File: config.mk
export PLATFORM = ihp-sg13g2
export DESIGN_NAME = decode_issue_ctrl
export DESIGN_NICKNAME = d
export VERILOG_FILES = /design/src/rtl/decode_issue_ctrl.sv
export SDC_FILE = /design/constraint.sdc
export NUM_CORES = 1
export LEC_CHECK = 0
export BUFFER_PORTS_ARGS = -buffer_cell sg13g2_buf_2
export CORE_ASPECT_RATIO = 1.75
export CORE_MARGIN = 25
export CORE_UTILIZATION = 52
export CTS_BUF_LIST = sg13g2_buf_8
export DETAILED_ROUTE_END_ITERATION = 6
export GPL_ROUTABILITY_DRIVEN = 0
export PLACE_DENSITY_LB_ADDON = 0.25
export SETUP_SLACK_MARGIN = 0.5
export SLEW_MARGIN = 20
export SYNTH_ARGS = -nofsm -noshare
export SYNTH_HDL_FRONTEND = slang
export SYNTH_SLANG_ARGS = --single-unit
File: constraint.sdc
create_clock -name clk -period 1.69 [get_ports clk]
set_clock_uncertainty 0.1 [all_clocks]
set_input_delay 0.0845 -clock clk [delete_from_list [all_inputs] [get_ports clk]]
set_output_delay 0.0845 -clock clk [all_outputs]
set_load 0.02 [all_outputs]
File: src/rtl/decode_issue_ctrl.sv
// Decode/issue slot between fetch and execute: holds one instruction, classifies
// its immediate format, tracks load-use hazards and handles redirect flushes.
module decode_issue_ctrl #(
  parameter int XLEN           = 32,
  parameter int LOAD_USE_STALL = 1
) (
  input  logic            clk,
  input  logic            rst_n,
  input  logic            if_valid,
  input  logic [XLEN-1:0] if_instr,
  input  logic [XLEN-1:0] if_pc,
  output logic            if_ready,
  input  logic            flush,
  output logic            id_valid,
  input  logic            ex_ready,
  output logic [XLEN-1:0] id_instr,
  output logic [XLEN-1:0] id_pc,
  output logic [2:0]      id_imm_sel,
  output logic [4:0]      id_rs1,
  output logic [4:0]      id_rs2,
  output logic [4:0]      id_rd,
  output logic            id_illegal,
  output logic            id_stall
);

  localparam logic [6:0] OP_LOAD   = 7'b0000011;
  localparam logic [6:0] OP_IMM    = 7'b0010011;
  localparam logic [6:0] OP_JALR   = 7'b1100111;
  localparam logic [6:0] OP_STORE  = 7'b0100011;
  localparam logic [6:0] OP_BRANCH = 7'b1100011;
  localparam logic [6:0] OP_LUI    = 7'b0110111;
  localparam logic [6:0] OP_AUIPC  = 7'b0010111;
  localparam logic [6:0] OP_JAL    = 7'b1101111;
  localparam logic [6:0] OP_REG    = 7'b0110011;
  localparam logic [6:0] OP_SYS    = 7'b1110011;

  localparam logic [2:0] IMM_NONE = 3'd0;
  localparam logic [2:0] IMM_I    = 3'd1;
  localparam logic [2:0] IMM_S    = 3'd2;
  localparam logic [2:0] IMM_B    = 3'd3;
  localparam logic [2:0] IMM_U    = 3'd4;
  localparam logic [2:0] IMM_J    = 3'd5;

  localparam logic [2:0] STALL_INIT = 3'(LOAD_USE_STALL);
  localparam logic [XLEN-1:0] NOP_INSTR = XLEN'(32'h0000_0013);

  logic       slot_valid;
  logic [2:0] stall_cnt;
  logic [4:0] ld_rd;
  logic [6:0] opcode;
  logic       known;
  logic       uses_rs1;
  logic       uses_rs2;
  logic       hazard;
  logic       issue;
  logic       accept;
  logic       arm;

  assign opcode = id_instr[6:0];
  assign id_rs1 = id_instr[19:15];
  assign id_rs2 = id_instr[24:20];
  assign id_rd  = id_instr[11:7];

  always_comb begin
    id_imm_sel = IMM_NONE;
    known      = 1'b1;
    uses_rs1   = 1'b0;
    uses_rs2   = 1'b0;
    case (opcode)
      OP_LOAD, OP_IMM, OP_JALR: begin
        id_imm_sel = IMM_I;
        uses_rs1   = 1'b1;
      end
      OP_STORE: begin
        id_imm_sel = IMM_S;
        uses_rs1   = 1'b1;
        uses_rs2   = 1'b1;
      end
      OP_BRANCH: begin
        id_imm_sel = IMM_B;
        uses_rs1   = 1'b1;
        uses_rs2   = 1'b1;
      end
      OP_LUI, OP_AUIPC: id_imm_sel = IMM_U;
      OP_JAL:           id_imm_sel = IMM_J;
      OP_REG: begin
        uses_rs1 = 1'b1;
        uses_rs2 = 1'b1;
      end
      OP_SYS:  known = 1'b1;
      default: known = 1'b0;
    endcase
  end

  assign id_illegal = slot_valid & ~known;

  assign hazard = slot_valid & (stall_cnt != 3'd0) &
                  ((uses_rs1 & (id_rs1 == ld_rd)) | (uses_rs2 & (id_rs2 == ld_rd)));
  assign id_stall = hazard;
  assign id_valid = slot_valid & ~hazard & ~flush;
  assign issue    = id_valid & ex_ready;
  assign if_ready = ~flush & (~slot_valid | issue);
  assign accept   = if_valid & if_ready;
  assign arm      = issue & (opcode == OP_LOAD) & (id_rd != 5'd0);

  // The counter survives flush: the load already in execute still writes back.
  always_ff @(posedge clk) begin
    if (!rst_n) begin
      slot_valid <= 1'b0;
      id_instr   <= NOP_INSTR;
      id_pc      <= '0;
      stall_cnt  <= 3'd0;
      ld_rd      <= 5'd0;
    end else begin
      if (flush) begin
        slot_valid <= 1'b0;
      end else if (accept) begin
        slot_valid <= 1'b1;
        id_instr   <= if_instr;
        id_pc      <= if_pc;
      end else if (issue) begin
        slot_valid <= 1'b0;
      end

      if (arm) begin
        stall_cnt <= STALL_INIT;
        ld_rd     <= id_rd;
      end else if (stall_cnt != 3'd0) begin
        stall_cnt <= stall_cnt - 3'd1;
      end
    end
  end

endmodule

# After elaboration in Yosys (flattened, before gate mapping)
# Cells that the tools add are included.
[word_totals] input_bits=69 reg_bits=73 output_inout_bits=86 elab_cells=58
[op_classes] muxes=8 n_eq_ne=12 add_sub_neg=1 reduce_logical=12 bitwise_logic=19
[ops] op="7-bit equality test, second input constant" n=4
[ops] op="7-bit by 6-bit equality test with 1-bit output, second input constant" n=3
[ops] op="3-bit one-hot mux with 5 select lines" n=1
[ops] op="7-bit by 5-bit equality test with 1-bit output, second input constant" n=2
[ops] op="1-bit AND" n=12
[ops] op="5-bit equality test" n=2
[ops] op="10-bit OR reduction" n=1
[ops] op="7-bit by 2-bit equality test with 1-bit output, second input constant" n=1
[ops] op="1-bit two-way mux" n=7
[ops] op="2-bit OR reduction" n=3
[ops] op="3-bit OR reduction" n=2
[ops] op="6-bit OR reduction" n=1
[ops] op="1-bit NOT" n=5
[ops] op="5-bit nonzero test" n=1
[ops] op="2-bit nonzero test" n=2
[ops] op="3-bit nonzero test" n=1
[ops] op="3-bit by 1-bit subtractor with 3-bit output, second input constant" n=1
[ops] op="1-bit OR" n=2
[ops] op="2-bit AND reduction" n=1

# Longest topological paths before layout
# Gate-level depths: netlist of the first run.
[logic_depth] depth_word=14 mapped_depth=9 mapped_depth_nobuf=6

# Worst setup path before layout of the first run
# OpenSTA, ideal clock, no wires.
[synth_path] kind="register -> register" startpoint="reg id_instr[6]" endpoint="reg id_instr[0]" setup_slack_ns=0.080 n_path_buf=3 arrival_ns=1.392 period_less_slack_ns=1.610 required_ns=1.472 setup_time_ns=0.118 path_stages_with_launch=10 cell_sequence="dfrbpq_1 -> nand3b_1 -> o21ai_1 -> nand4_1 -> a221oi_1 -> buf_2 -> o21ai_1 -> buf_8 -> buf_16 -> mux2_1"
[synth_between] elab_chain_len=14 elab_cells_between_ends=22 classes_between="eq/ne (6); mux (2); bitwise (11); reduce/logical (3)"
[synth_lines] item="start: declaration" line_no="16" source="output logic [XLEN-1:0] id_instr,"
[synth_lines] item="start signal: assignment" line_no="119" source="id_instr <= if_instr;"
[synth_lines] item="7-bit by 2-bit equality test with 1-bit output (tied with other cells)" line_no="69" source="case (opcode)"
[synth_lines] item="6-bit OR reduction (no line) / 3-bit OR reduction (equally long branches)"
[synth_lines] item="1-bit two-way mux" line_no="69"
[synth_lines] item="1-bit AND" line_no="98" source="((uses_rs1 & (id_rs1 == ld_rd)) | (uses_rs2 & (id_rs2 == ld_rd)));"
[synth_lines] item="1-bit OR *" line_no="98"
[synth_lines] item="1-bit AND *" line_no="97" source="assign hazard = slot_valid & (stall_cnt != 3'd0) &"
[synth_lines] item="named net id_stall" line_no="23" source="output logic id_stall"
[synth_lines] item="1-bit NOT *" line_no="100" source="assign id_valid = slot_valid & ~hazard & ~flush;"
[synth_lines] item="1-bit AND * (2 in a row)" line_no="100"
[synth_lines] item="1-bit AND *" line_no="101" source="assign issue = id_valid & ex_ready;"
[synth_lines] item="1-bit OR *" line_no="102" source="assign if_ready = ~flush & (~slot_valid | issue);"
[synth_lines] item="1-bit AND *" line_no="102"
[synth_lines] item="1-bit AND *" line_no="103" source="assign accept = if_valid & if_ready;"
[synth_lines] item="2-bit AND reduction (no line) *"
# The timed path passes the listed nets; every way through them passes the cells marked *.
# A chain may end at the register's enable or synchronous reset.

# Final worst setup path of the first run
[layout_path] startpoint="reg id_instr[1]" endpoint="reg ld_rd[2]"
[layout_between] elab_chain_len=12 elab_cells_between_ends=20 classes_between="eq/ne (6); mux (2); bitwise (10); reduce/logical (2)"
[layout_lines] item="7-bit by 2-bit equality test with 1-bit output (tied with other cells)" line_no="69, 104"
[layout_lines] item="6-bit OR reduction (no line) / 3-bit OR reduction (equally long branches)"
[layout_lines] item="1-bit two-way mux" line_no="69"
[layout_lines] item="1-bit AND" line_no="98"
[layout_lines] item="1-bit OR" line_no="98"
[layout_lines] item="1-bit AND" line_no="97"
[layout_lines] item="1-bit NOT" line_no="100"
[layout_lines] item="1-bit AND (2 in a row)" line_no="100"
[layout_lines] item="1-bit AND" line_no="101"
[layout_lines] item="1-bit AND * (2 in a row)" line_no="104" source="assign arm = issue & (opcode == OP_LOAD) & (id_rd != 5'd0);"
[layout_lines] item="end signal: assignment" line_no="127" source="ld_rd <= id_rd;"
[layout_lines] item="end: declaration" line_no="49" source="logic [4:0] ld_rd;"
# Mark *: on every way between the ends. The rest lies on a longest branch, timed or not.

==> impl_metrics.yaml, run 1 <==
power:
  total_leakage_power_uw: 0.271
  totalPowerFinal_uw: 4450
  power.density_nw_per_um2: 414
  ir_worst_vdd_mv: 4.12
synthesis:
  synth_ff_type: "dfrbpq_1"
  synthMuxAreaShare: 0.173
  syn_avg_cell_area_um2: 19.0
  synth.most_common_cell: "and2_1"
  yosysTopAreaCell: "dfrbpq_1"
  ys_top_cells_by_count: "and2_1 (126), dfrbpq_1 (73), mux2_1 (69)"
  synth_xor_area_frac: 0.0201
  synth_comb_area_leader: "simple AND/OR/NAND/NOR gates"
  ys_warn_count: 1
  synth_seq_area_share: 0.494
  synth_top_area_frac: 0.494
  synthTopCellsByArea: "dfrbpq_1 (49%), mux2_1 (17%), and2_1 (16%)"
  yosys_register_bits: 73
  yosys.area_share.simple: 0.216
  syn-cell-area_um2: 7240
  synthDistinctLibCells: 30
  synthCells: 380
  synth_compound_area_frac: 0.0175
floorplan:
  start_util: 0.542
  dieArea_um2: 28700
  core_region_area_um2: 13400
  die_h_um: 206
  core.rowCount: 40
  fp.dieW_um: 139
  taps: 0
  num_io_pins: 155
global_route:
  grt_usage: 0.0801
  gr-total-overflow: 0
  grt_pass1_vias: 3501
  grt_pass1_wl_um: 24900
  grt_start_max_net_pins: 17
  antenna_found_initial: 0
timing:
  period_minus_slack_ns: 1.70
  hold_ws_ns: 0.0134
  timing.fmax_ghz: 0.590
  hold_violations: 0
  drv_fanout: 1
  slew_headroom: 0.911
  layout_setup_ws_ns: -0.00613
  setup_viol: 1
  rsz0062_at_grt: "yes"
  drv_slew: 0
  worstMarginPinSlew_ns: 0.224
  min_period_over_period: 1.00
routing:
  antenna_left: 0
  routed_wl_um: 18300
  first_pass_iters: 4
  wl_metal4_um: 719
  metal3_length_um: 7720
  wl_per_cell_um: 25.9
  drc_errors: 0
  viasPerCell: 4.99
  wl_metal2_um: 9840
  drt-initial-drc-count: 161
  vias: 3518
place:
  hpwl_um: 13000
  portBuffers: 154
worst_setup_path:
  critPathKind: "flop to flop"
  end_kind: "flop"
  crit_required_ns: 1.70
  critPathMaxFanout: 5
  critPathArrivalTime_ns: 1.70
  cp-start-kind: "flop"
clocking:
  cts_tree: "built"
  clock_latency_ns: 0.23
  htreeDepth: 4
  clk_pin_slew_worst_paths_ns: 0.03
  clock_sinks: 73
  cts_made_buffers: 17
  cts_root_buffer: "buf_8"
  cts_buffer_depth: 2
final_layout:
  fillers: 482
  synthToLayoutAreaGrowth_pct: 48.5
  fin_nets: 762
  drive_gt1_frac: 0.319
  num_antenna_cells: 0
job:
  cap_viol_max_count: 0
worst_hold_path:
  hp-class: "primary input to flop"
run_status:
  violations: "max-fanout violations, negative setup slack"
  status: "finished with violations"
report_power, final:
group          total, uW  internal, uW  switching, uW
Combinational        714           401            313
Clock               1240           756            483
Sequential          2500          2460           41.1
Total               4450          3610            837
layout by cell type (no fill, tap or decap), types with 3 or more instances in the layout:
cell           instances
dlygate4sd3_1         29
inv_1                 20
buf_16                 9
nand3b_1               4
mux2_1                69
dfrbpq_1              62
tiehi                 73
nand2b_1               8
a21oi_1                4
buf_1                 47
nor2_1                 4
dfrbpq_2              11
nand2_1                3
and2_1               126
buf_2                164
buf_8                 26
o21ai_1                5
xor2_1                 8
nor3_2                 4
nor2_2                 3
layer usage:
metal   vias up  GRT usage  share of wire
Metal1     1866          -              -
Metal2     1555      0.200           0.54
Metal3       95      0.125           0.42
Metal4        2    0.00351          0.039
Metal5        -          0        0.00033
stage by stage:
stage / instances / worst slack (ns) / area [um^2] / utilization / TNS [ns]
finish: 705 / -0.00613 / 10700 / 0.805 / -0.00613
global route: 705 / -0.0976 / 10700 / 0.805 / -4.78
CTS: 675 / 0.109 / 10100 / 0.756 / 0
detailed placement: 605 / 0.0437 / 8940 / 0.670 / 0
global placement: 605 / 0.130 / 8940 / 0.670 / 0
floorplan: 452 / 0.159 / 7790 / - / 0
cells by family (layout without fill, tap and decap cells):
kind of cell           after synthesis  after routing
other                                1             73
XOR/XNOR                            10             10
multiplexers                        69             69
AND/OR/NAND/NOR                    168            168
buffers and inverters               46            299
AO/OA/AOI/OAI                       13             13
flip-flops                          73             73
layout make-up:
type                            count  area (um^2)  share of cell area
Sequential cell                    73         3600               0.335
Multi-Input combinational cell    260         3140               0.292
Timing Repair Buffer              260         2950               0.275
Tie cell                           73          530              0.0493
Clock buffer                       17          401              0.0373
Clock inverter                     14         76.2             0.00709
Inverter                            8         47.2             0.00439
critical path: stages, from the launching register on:
cell and delay, ns:
dfrbpq_2 0.20, nand3b_1 0.10, buf_1 0.09, buf_1 0.07, buf_1 0.07, buf_2 0.08
buf_2 0.07, buf_1 0.07, or4_1 0.24, nor4_2 0.20, buf_8 0.13, mux2_1 0.16
sequential cells by signal, summed over array words and instances, names as in the netlist:
register	cells
id_pc	32
slot_valid	1
ld_rd	5
stall_cnt	3
id_instr	32
final timing paths:
kind                                   start      endpoint  slack, ns  cells after the start
worst min-delay path            if_instr[16]  id_instr[16]       0.01                      3
worst min register to register  stall_cnt[2]  stall_cnt[2]       0.24                      1
worst max-delay path             id_instr[1]      ld_rd[2]     -0.006                     11
worst max register to register   id_instr[1]      ld_rd[2]     -0.006                     11
repair_timing:
action,4_1_cts,5_1_grt
gates resized for setup,40,31
pin swaps,11,9
hold endpoints to repair,8,20
endpoints found under the setup margin,77,80
setup buffers,30,10
hold buffers,9,20
(Power assumes the default switching activity.)
==> run 2: changes to the inputs <==
--- a/config.mk
+++ b/config.mk
@@ -13,6 +13,7 @@
 export DETAILED_ROUTE_END_ITERATION = 6
 export GPL_ROUTABILITY_DRIVEN = 0
 export PLACE_DENSITY_LB_ADDON = 0.25
+export RECOVER_POWER = 100
 export SETUP_SLACK_MARGIN = 0.5
 export SLEW_MARGIN = 20
 export SYNTH_ARGS = -nofsm -noshare
==> impl_metrics.yaml, run 2 (synthesis results as in run 1) <==
floorplan:
  start_util: 0.542
  fp.dieW_um: 139
  num_io_pins: 155
  core.rowCount: 40
  die_h_um: 206
  taps: 0
  core_region_area_um2: 13400
  dieArea_um2: 28700
clocking:
  htreeDepth: 4
  cts_buffer_depth: 2
  cts_tree: "built"
  cts_made_buffers: 17
  clock_sinks: 73
  clk_pin_slew_worst_paths_ns: 0.03
  cts_root_buffer: "buf_8"
  clock_latency_ns: 0.23
worst_setup_path:
  cp-start-kind: "flop"
  critPathKind: "flop to flop"
  crit_buf_inv: 7
  critical-path-max-stage-delay_ns: 0.24
  end_kind: "flop"
  cpMostUsedCell: "buf_1"
  path_cells: "nand3b_1, buf_1, buf_1, buf_1, buf_2, buf_2, buf_1, or4_1, nor4_2, buf_8, mux2_1"
  slowest_stage: "or4_1"
  crit_required_ns: 1.70
  path_delay_family: "buffers and inverters"
  critPathArrivalTime_ns: 1.71
  critPathMaxFanout: 5
run_status:
  status: "finished with violations"
  violations: "max-fanout violations, negative setup slack"
final_layout:
  multi_input_area_um2: 3140
  layout_common_cells: "buf_1 (128), and2_1 (126), buf_2 (83)"
  register_area_um2: 3600
  fillers: 538
  reg_top3: "id_instr x32, id_pc x32, ld_rd x5"
  num_antenna_cells: 0
  fin_cells: 705
  synthToLayoutAreaGrowth_pct: 46.4
  finalInstanceArea_um2: 10600
  drive_gt1_frac: 0.204
  fin_nets: 762
  final_common_cell: "buf_1"
worst_hold_path:
  hp-class: "primary input to flop"
power:
  ir_worst_vdd_mv: 5.73
  power.density_nw_per_um2: 418
  total_leakage_power_uw: 0.266
routing:
  drc_errors: 0
  antenna_left: 0
  wl_per_cell_um: 25.9
  routed_wl_um: 18300
  first_pass_iters: 4
  viasPerCell: 4.99
  vias: 3518
  drt-initial-drc-count: 176
  wl_metal2_um: 10000
  wl_metal4_um: 543
  metal3_length_um: 7710
timing:
  hold_violations: 0
  worstMarginPinSlew_ns: 0.216
  drv_fanout: 1
  drv_slew: 0
  period_minus_slack_ns: 1.71
  setup_viol: 4
  min_period_over_period: 1.01
  timing.fmax_ghz: 0.586
  layout_setup_ws_ns: -0.0155
  slew_headroom: 0.914
  rsz0062_at_grt: "yes"
global_route:
  grt_pass1_wl_um: 24900
  grt_pass1_vias: 3501
  grt_start_max_net_pins: 17
  gr-total-overflow: 0
  grt_usage: 0.0801
  antenna_found_initial: 0
place:
  dpl_cell_area_um2: 8940
  hpwl_um: 13000
  portBuffers: 154
  dp.cells: 605
job:
  cap_viol_max_count: 0
[run 2: changes by cell type in the layout (fill, tap and decap cells not counted)]
| cell | previous run | this run |
|---|---|---|
| buf_2 | 164 | 83 |
| buf_1 | 47 | 128 |
[run 2: where the power goes]
group	total [uW]	switching [uW]	internal (uW)
combinational	690	314	376
clock	1240	481	756
sequential	2500	40.2	2460
[run 2: routing by layer]
metal	global-route usage	vias up	part of all wire
Metal5	0	-	0
Metal4	0.00351	0	0.030
Metal3	0.125	81	0.42
Metal2	0.200	1576	0.55
Metal1	-	1861	-
[run 2: worst reg2reg max path, stage by stage, from the launching register on]
cell and delay [ns]:
dfrbpq_2 0.20, nand3b_1 0.10, buf_1 0.10, buf_1 0.07, buf_1 0.07, buf_2 0.08
buf_2 0.07, buf_1 0.07, or4_1 0.24, nor4_2 0.20, buf_8 0.13, mux2_1 0.16
[run 2: metrics by stage]
| step | hold WS [ns] | setup TNS, ns | setup slack, ns | power (uW) | utilization |
|---|---|---|---|---|---|
| final | 0.0149 | -0.0378 | -0.0155 | 4430 | 0.794 |
| after global routing | -0.000675 | -4.78 | -0.0976 | 4570 | 0.794 |
| after CTS | 0.000254 | 0 | 0.109 | 4380 | 0.756 |
| after detailed placement | 0.187 | 0 | 0.0437 | 3050 | 0.670 |
| after global placement | 0.186 | 0 | 0.130 | 3040 | 0.670 |
| after floorplan | 0.0952 | 0 | 0.159 | 2890 | - |
[run 2: area by class of cell]
cell class	instances	area share
Clock buffer	17	0.0378
Clock inverter	14	0.00719
Inverter	8	0.00445
Multi-Input combinational cell	260	0.297
Sequential cell	73	0.339
Tie cell	73	0.0500
Timing Repair Buffer	260	0.265
[run 2: worst paths after layout]
kind | to | from | slack [ns] | depth (start not counted)
setup / recovery | ld_rd[2] | id_instr[0] | -0.02 | 11
hold / removal | id_instr[16] | if_instr[16] | 0.01 | 3
setup reg to reg | ld_rd[2] | id_instr[0] | -0.02 | 11
hold reg to reg | stall_cnt[2] | stall_cnt[2] | 0.24 | 1
[run 2: what timing repair did]
action	in CTS	in global routing
gates resized for setup	40	31
setup endpoints to repair	77	80
hold buffers	9	20
setup buffers	30	10
endpoints found under the hold margin	8	20
pin swaps	11	9
==> run 3: changes to the inputs <==
--- a/config.mk
+++ b/config.mk
@@ -6,7 +6,7 @@
 export NUM_CORES = 1
 export LEC_CHECK = 0
 export BUFFER_PORTS_ARGS = -buffer_cell sg13g2_buf_2
-export CORE_ASPECT_RATIO = 1.75
+export CORE_ASPECT_RATIO = 0.75
 export CORE_MARGIN = 25
 export CORE_UTILIZATION = 52
 export CTS_BUF_LIST = sg13g2_buf_8
==> constraint.sdc (replaced) <==
create_clock -name clk -period 1.6 [get_ports clk]
set_clock_uncertainty 0.1 [all_clocks]
set_input_delay 0.08 -clock clk [delete_from_list [all_inputs] [get_ports clk]]
set_output_delay 0.08 -clock clk [all_outputs]
set_load 0.02 [all_outputs]
==> impl_metrics.yaml, run 3 (synthesis results as in run 1) <==
run_status:
  status: "finished with violations"
  violations: "max-fanout violations, negative setup slack"
final_layout:
  final_common_cell: "and2_1"
  reg_top3: "id_instr x32, id_pc x32, ld_rd x5"
  fin_nets: 751
  layout_common_cells: "and2_1 (126), buf_2 (120), buf_1 (82)"
  drive_gt1_frac: 0.259
  num_antenna_cells: 0
  synthToLayoutAreaGrowth_pct: 46.8
floorplan:
  core.rowCount: 26
  core_region_area_um2: 13300
  fp.dieW_um: 186
  taps: 0
  dieArea_um2: 28300
  die_h_um: 152
  start_util: 0.544
  num_io_pins: 155
routing:
  vias: 3322
  metal3_length_um: 7370
  viasPerCell: 4.79
  antenna_left: 0
  wl_per_cell_um: 25.2
  first_pass_iters: 4
  wl_metal4_um: 136
  wl_metal2_um: 9970
  drc_errors: 0
  routed_wl_um: 17500
  highest_layer: "Metal4"
  drt-initial-drc-count: 153
worst_setup_path:
  critPathArrivalTime_ns: 1.49
  cp-start-kind: "flop"
  critPathMaxFanout: 4
  critPathKind: "flop to primary output"
  crit_required_ns: 1.42
  end_kind: "primary output"
timing:
  drv_slew: 0
  setup_viol: 42
  drv_fanout: 1
  worstMarginPinSlew_ns: 0.319
  hold_ws_ns: 0.00637
  hold_violations: 0
  layout_setup_ws_ns: -0.0674
  min_period_over_period: 1.04
  rsz0062_at_grt: "yes"
  timing.fmax_ghz: 0.600
  slew_headroom: 0.873
  period_minus_slack_ns: 1.67
place:
  hpwl_um: 13500
  place_ws_ns: -0.00337
  portBuffers: 154
global_route:
  grt_pass1_wl_um: 25500
  grt_pass1_vias: 3593
  gr-total-overflow: 0
  grt_start_max_net_pins: 17
  antenna_found_initial: 0
  grt_usage: 0.0822
power:
  sw_frac_of_total: 0.190
  p_seq_frac: 0.561
  internal-power_uw: 3810
  p_switching_uw: 895
  totalPowerFinal_uw: 4710
  comb_power_share: 0.156
  power.density_nw_per_um2: 443
  ir_worst_vdd_mv: 6.76
  p_clk_frac: 0.283
  total_leakage_power_uw: 0.264
clocking:
  clock_sinks: 73
  cts_tree: "built"
  cts_buffer_depth: 2
  cts_made_buffers: 17
  htreeDepth: 4
  clk_pin_slew_worst_paths_ns: 0.03
  clock_latency_ns: 0.24
  cts_root_buffer: "buf_8"
worst_hold_path:
  hp-class: "primary input to flop"
job:
  cap_viol_max_count: 0
-- run 3: per-stage QoR --
step / setup TNS [ns] / cells / area [um^2] / utilization
floorplan: 0 / 452 / 7790 / -
global placement: 0 / 606 / 8990 / 0.676
detailed placement: -0.00502 / 606 / 8990 / 0.676
CTS: 0 / 677 / 10100 / 0.760
global route: -7.18 / 694 / 10600 / 0.799
finish: -0.355 / 694 / 10600 / 0.799
-- run 3: power groups by stage --
stage	Sequential [uW]	Clock [uW]	Combinational (uW)
after detailed placement	2660	0	571
after CTS	2640	1340	652
final	2640	1330	735
after global placement	2660	0	561
after global routing	2650	1430	792
after floorplan	2710	0	341
-- run 3: repair_timing --
action,in CTS,in global routing
hold endpoints to repair,17,10
gates resized for setup,26,32
setup endpoints to repair,80,80
hold buffers,18,10
setup buffers,22,7
pin swaps,15,9
-- run 3: area by class of cell --
type,instances,area [um^2]
Sequential cell,73,3600
Multi-Input combinational cell,260,3130
Timing Repair Buffer,249,2840
Fill cell,537,2680
Tie cell,73,530
Clock buffer,17,401
Clock inverter,14,76.2
Inverter,8,47.2
-- run 3: path summary, 6_finish.rpt --
| check | to | start | cells after the start | slack (ns) |
|---|---|---|---|---|
| setup / recovery | if_ready | id_instr[1] | 8 | -0.07 |
| hold / removal | id_instr[8] | if_instr[8] | 3 | 0.006 |
| setup reg to reg | id_pc[29] | id_instr[1] | 9 | -0.02 |
| hold reg to reg | stall_cnt[2] | stall_cnt[2] | 1 | 0.24 |
-- run 3: critical path: stages, from the launching register on --
cell,delay (ns)
dfrbpq_2,0.20
nand3b_1,0.12
nand3b_1,0.20
a21o_1,0.16
a221oi_1,0.18
buf_2,0.13
o21ai_1,0.08
nor2b_2,0.11
buf_8,0.08
-- run 3: metal layers --
| layer | global-route usage | vias up |
|---|---|---|
| Metal3 | 0.126 | 26 |
| Metal1 | - | 1830 |
| Metal2 | 0.211 | 1466 |
| Metal5 | 0 | - |
| Metal4 | 0 | 0 |
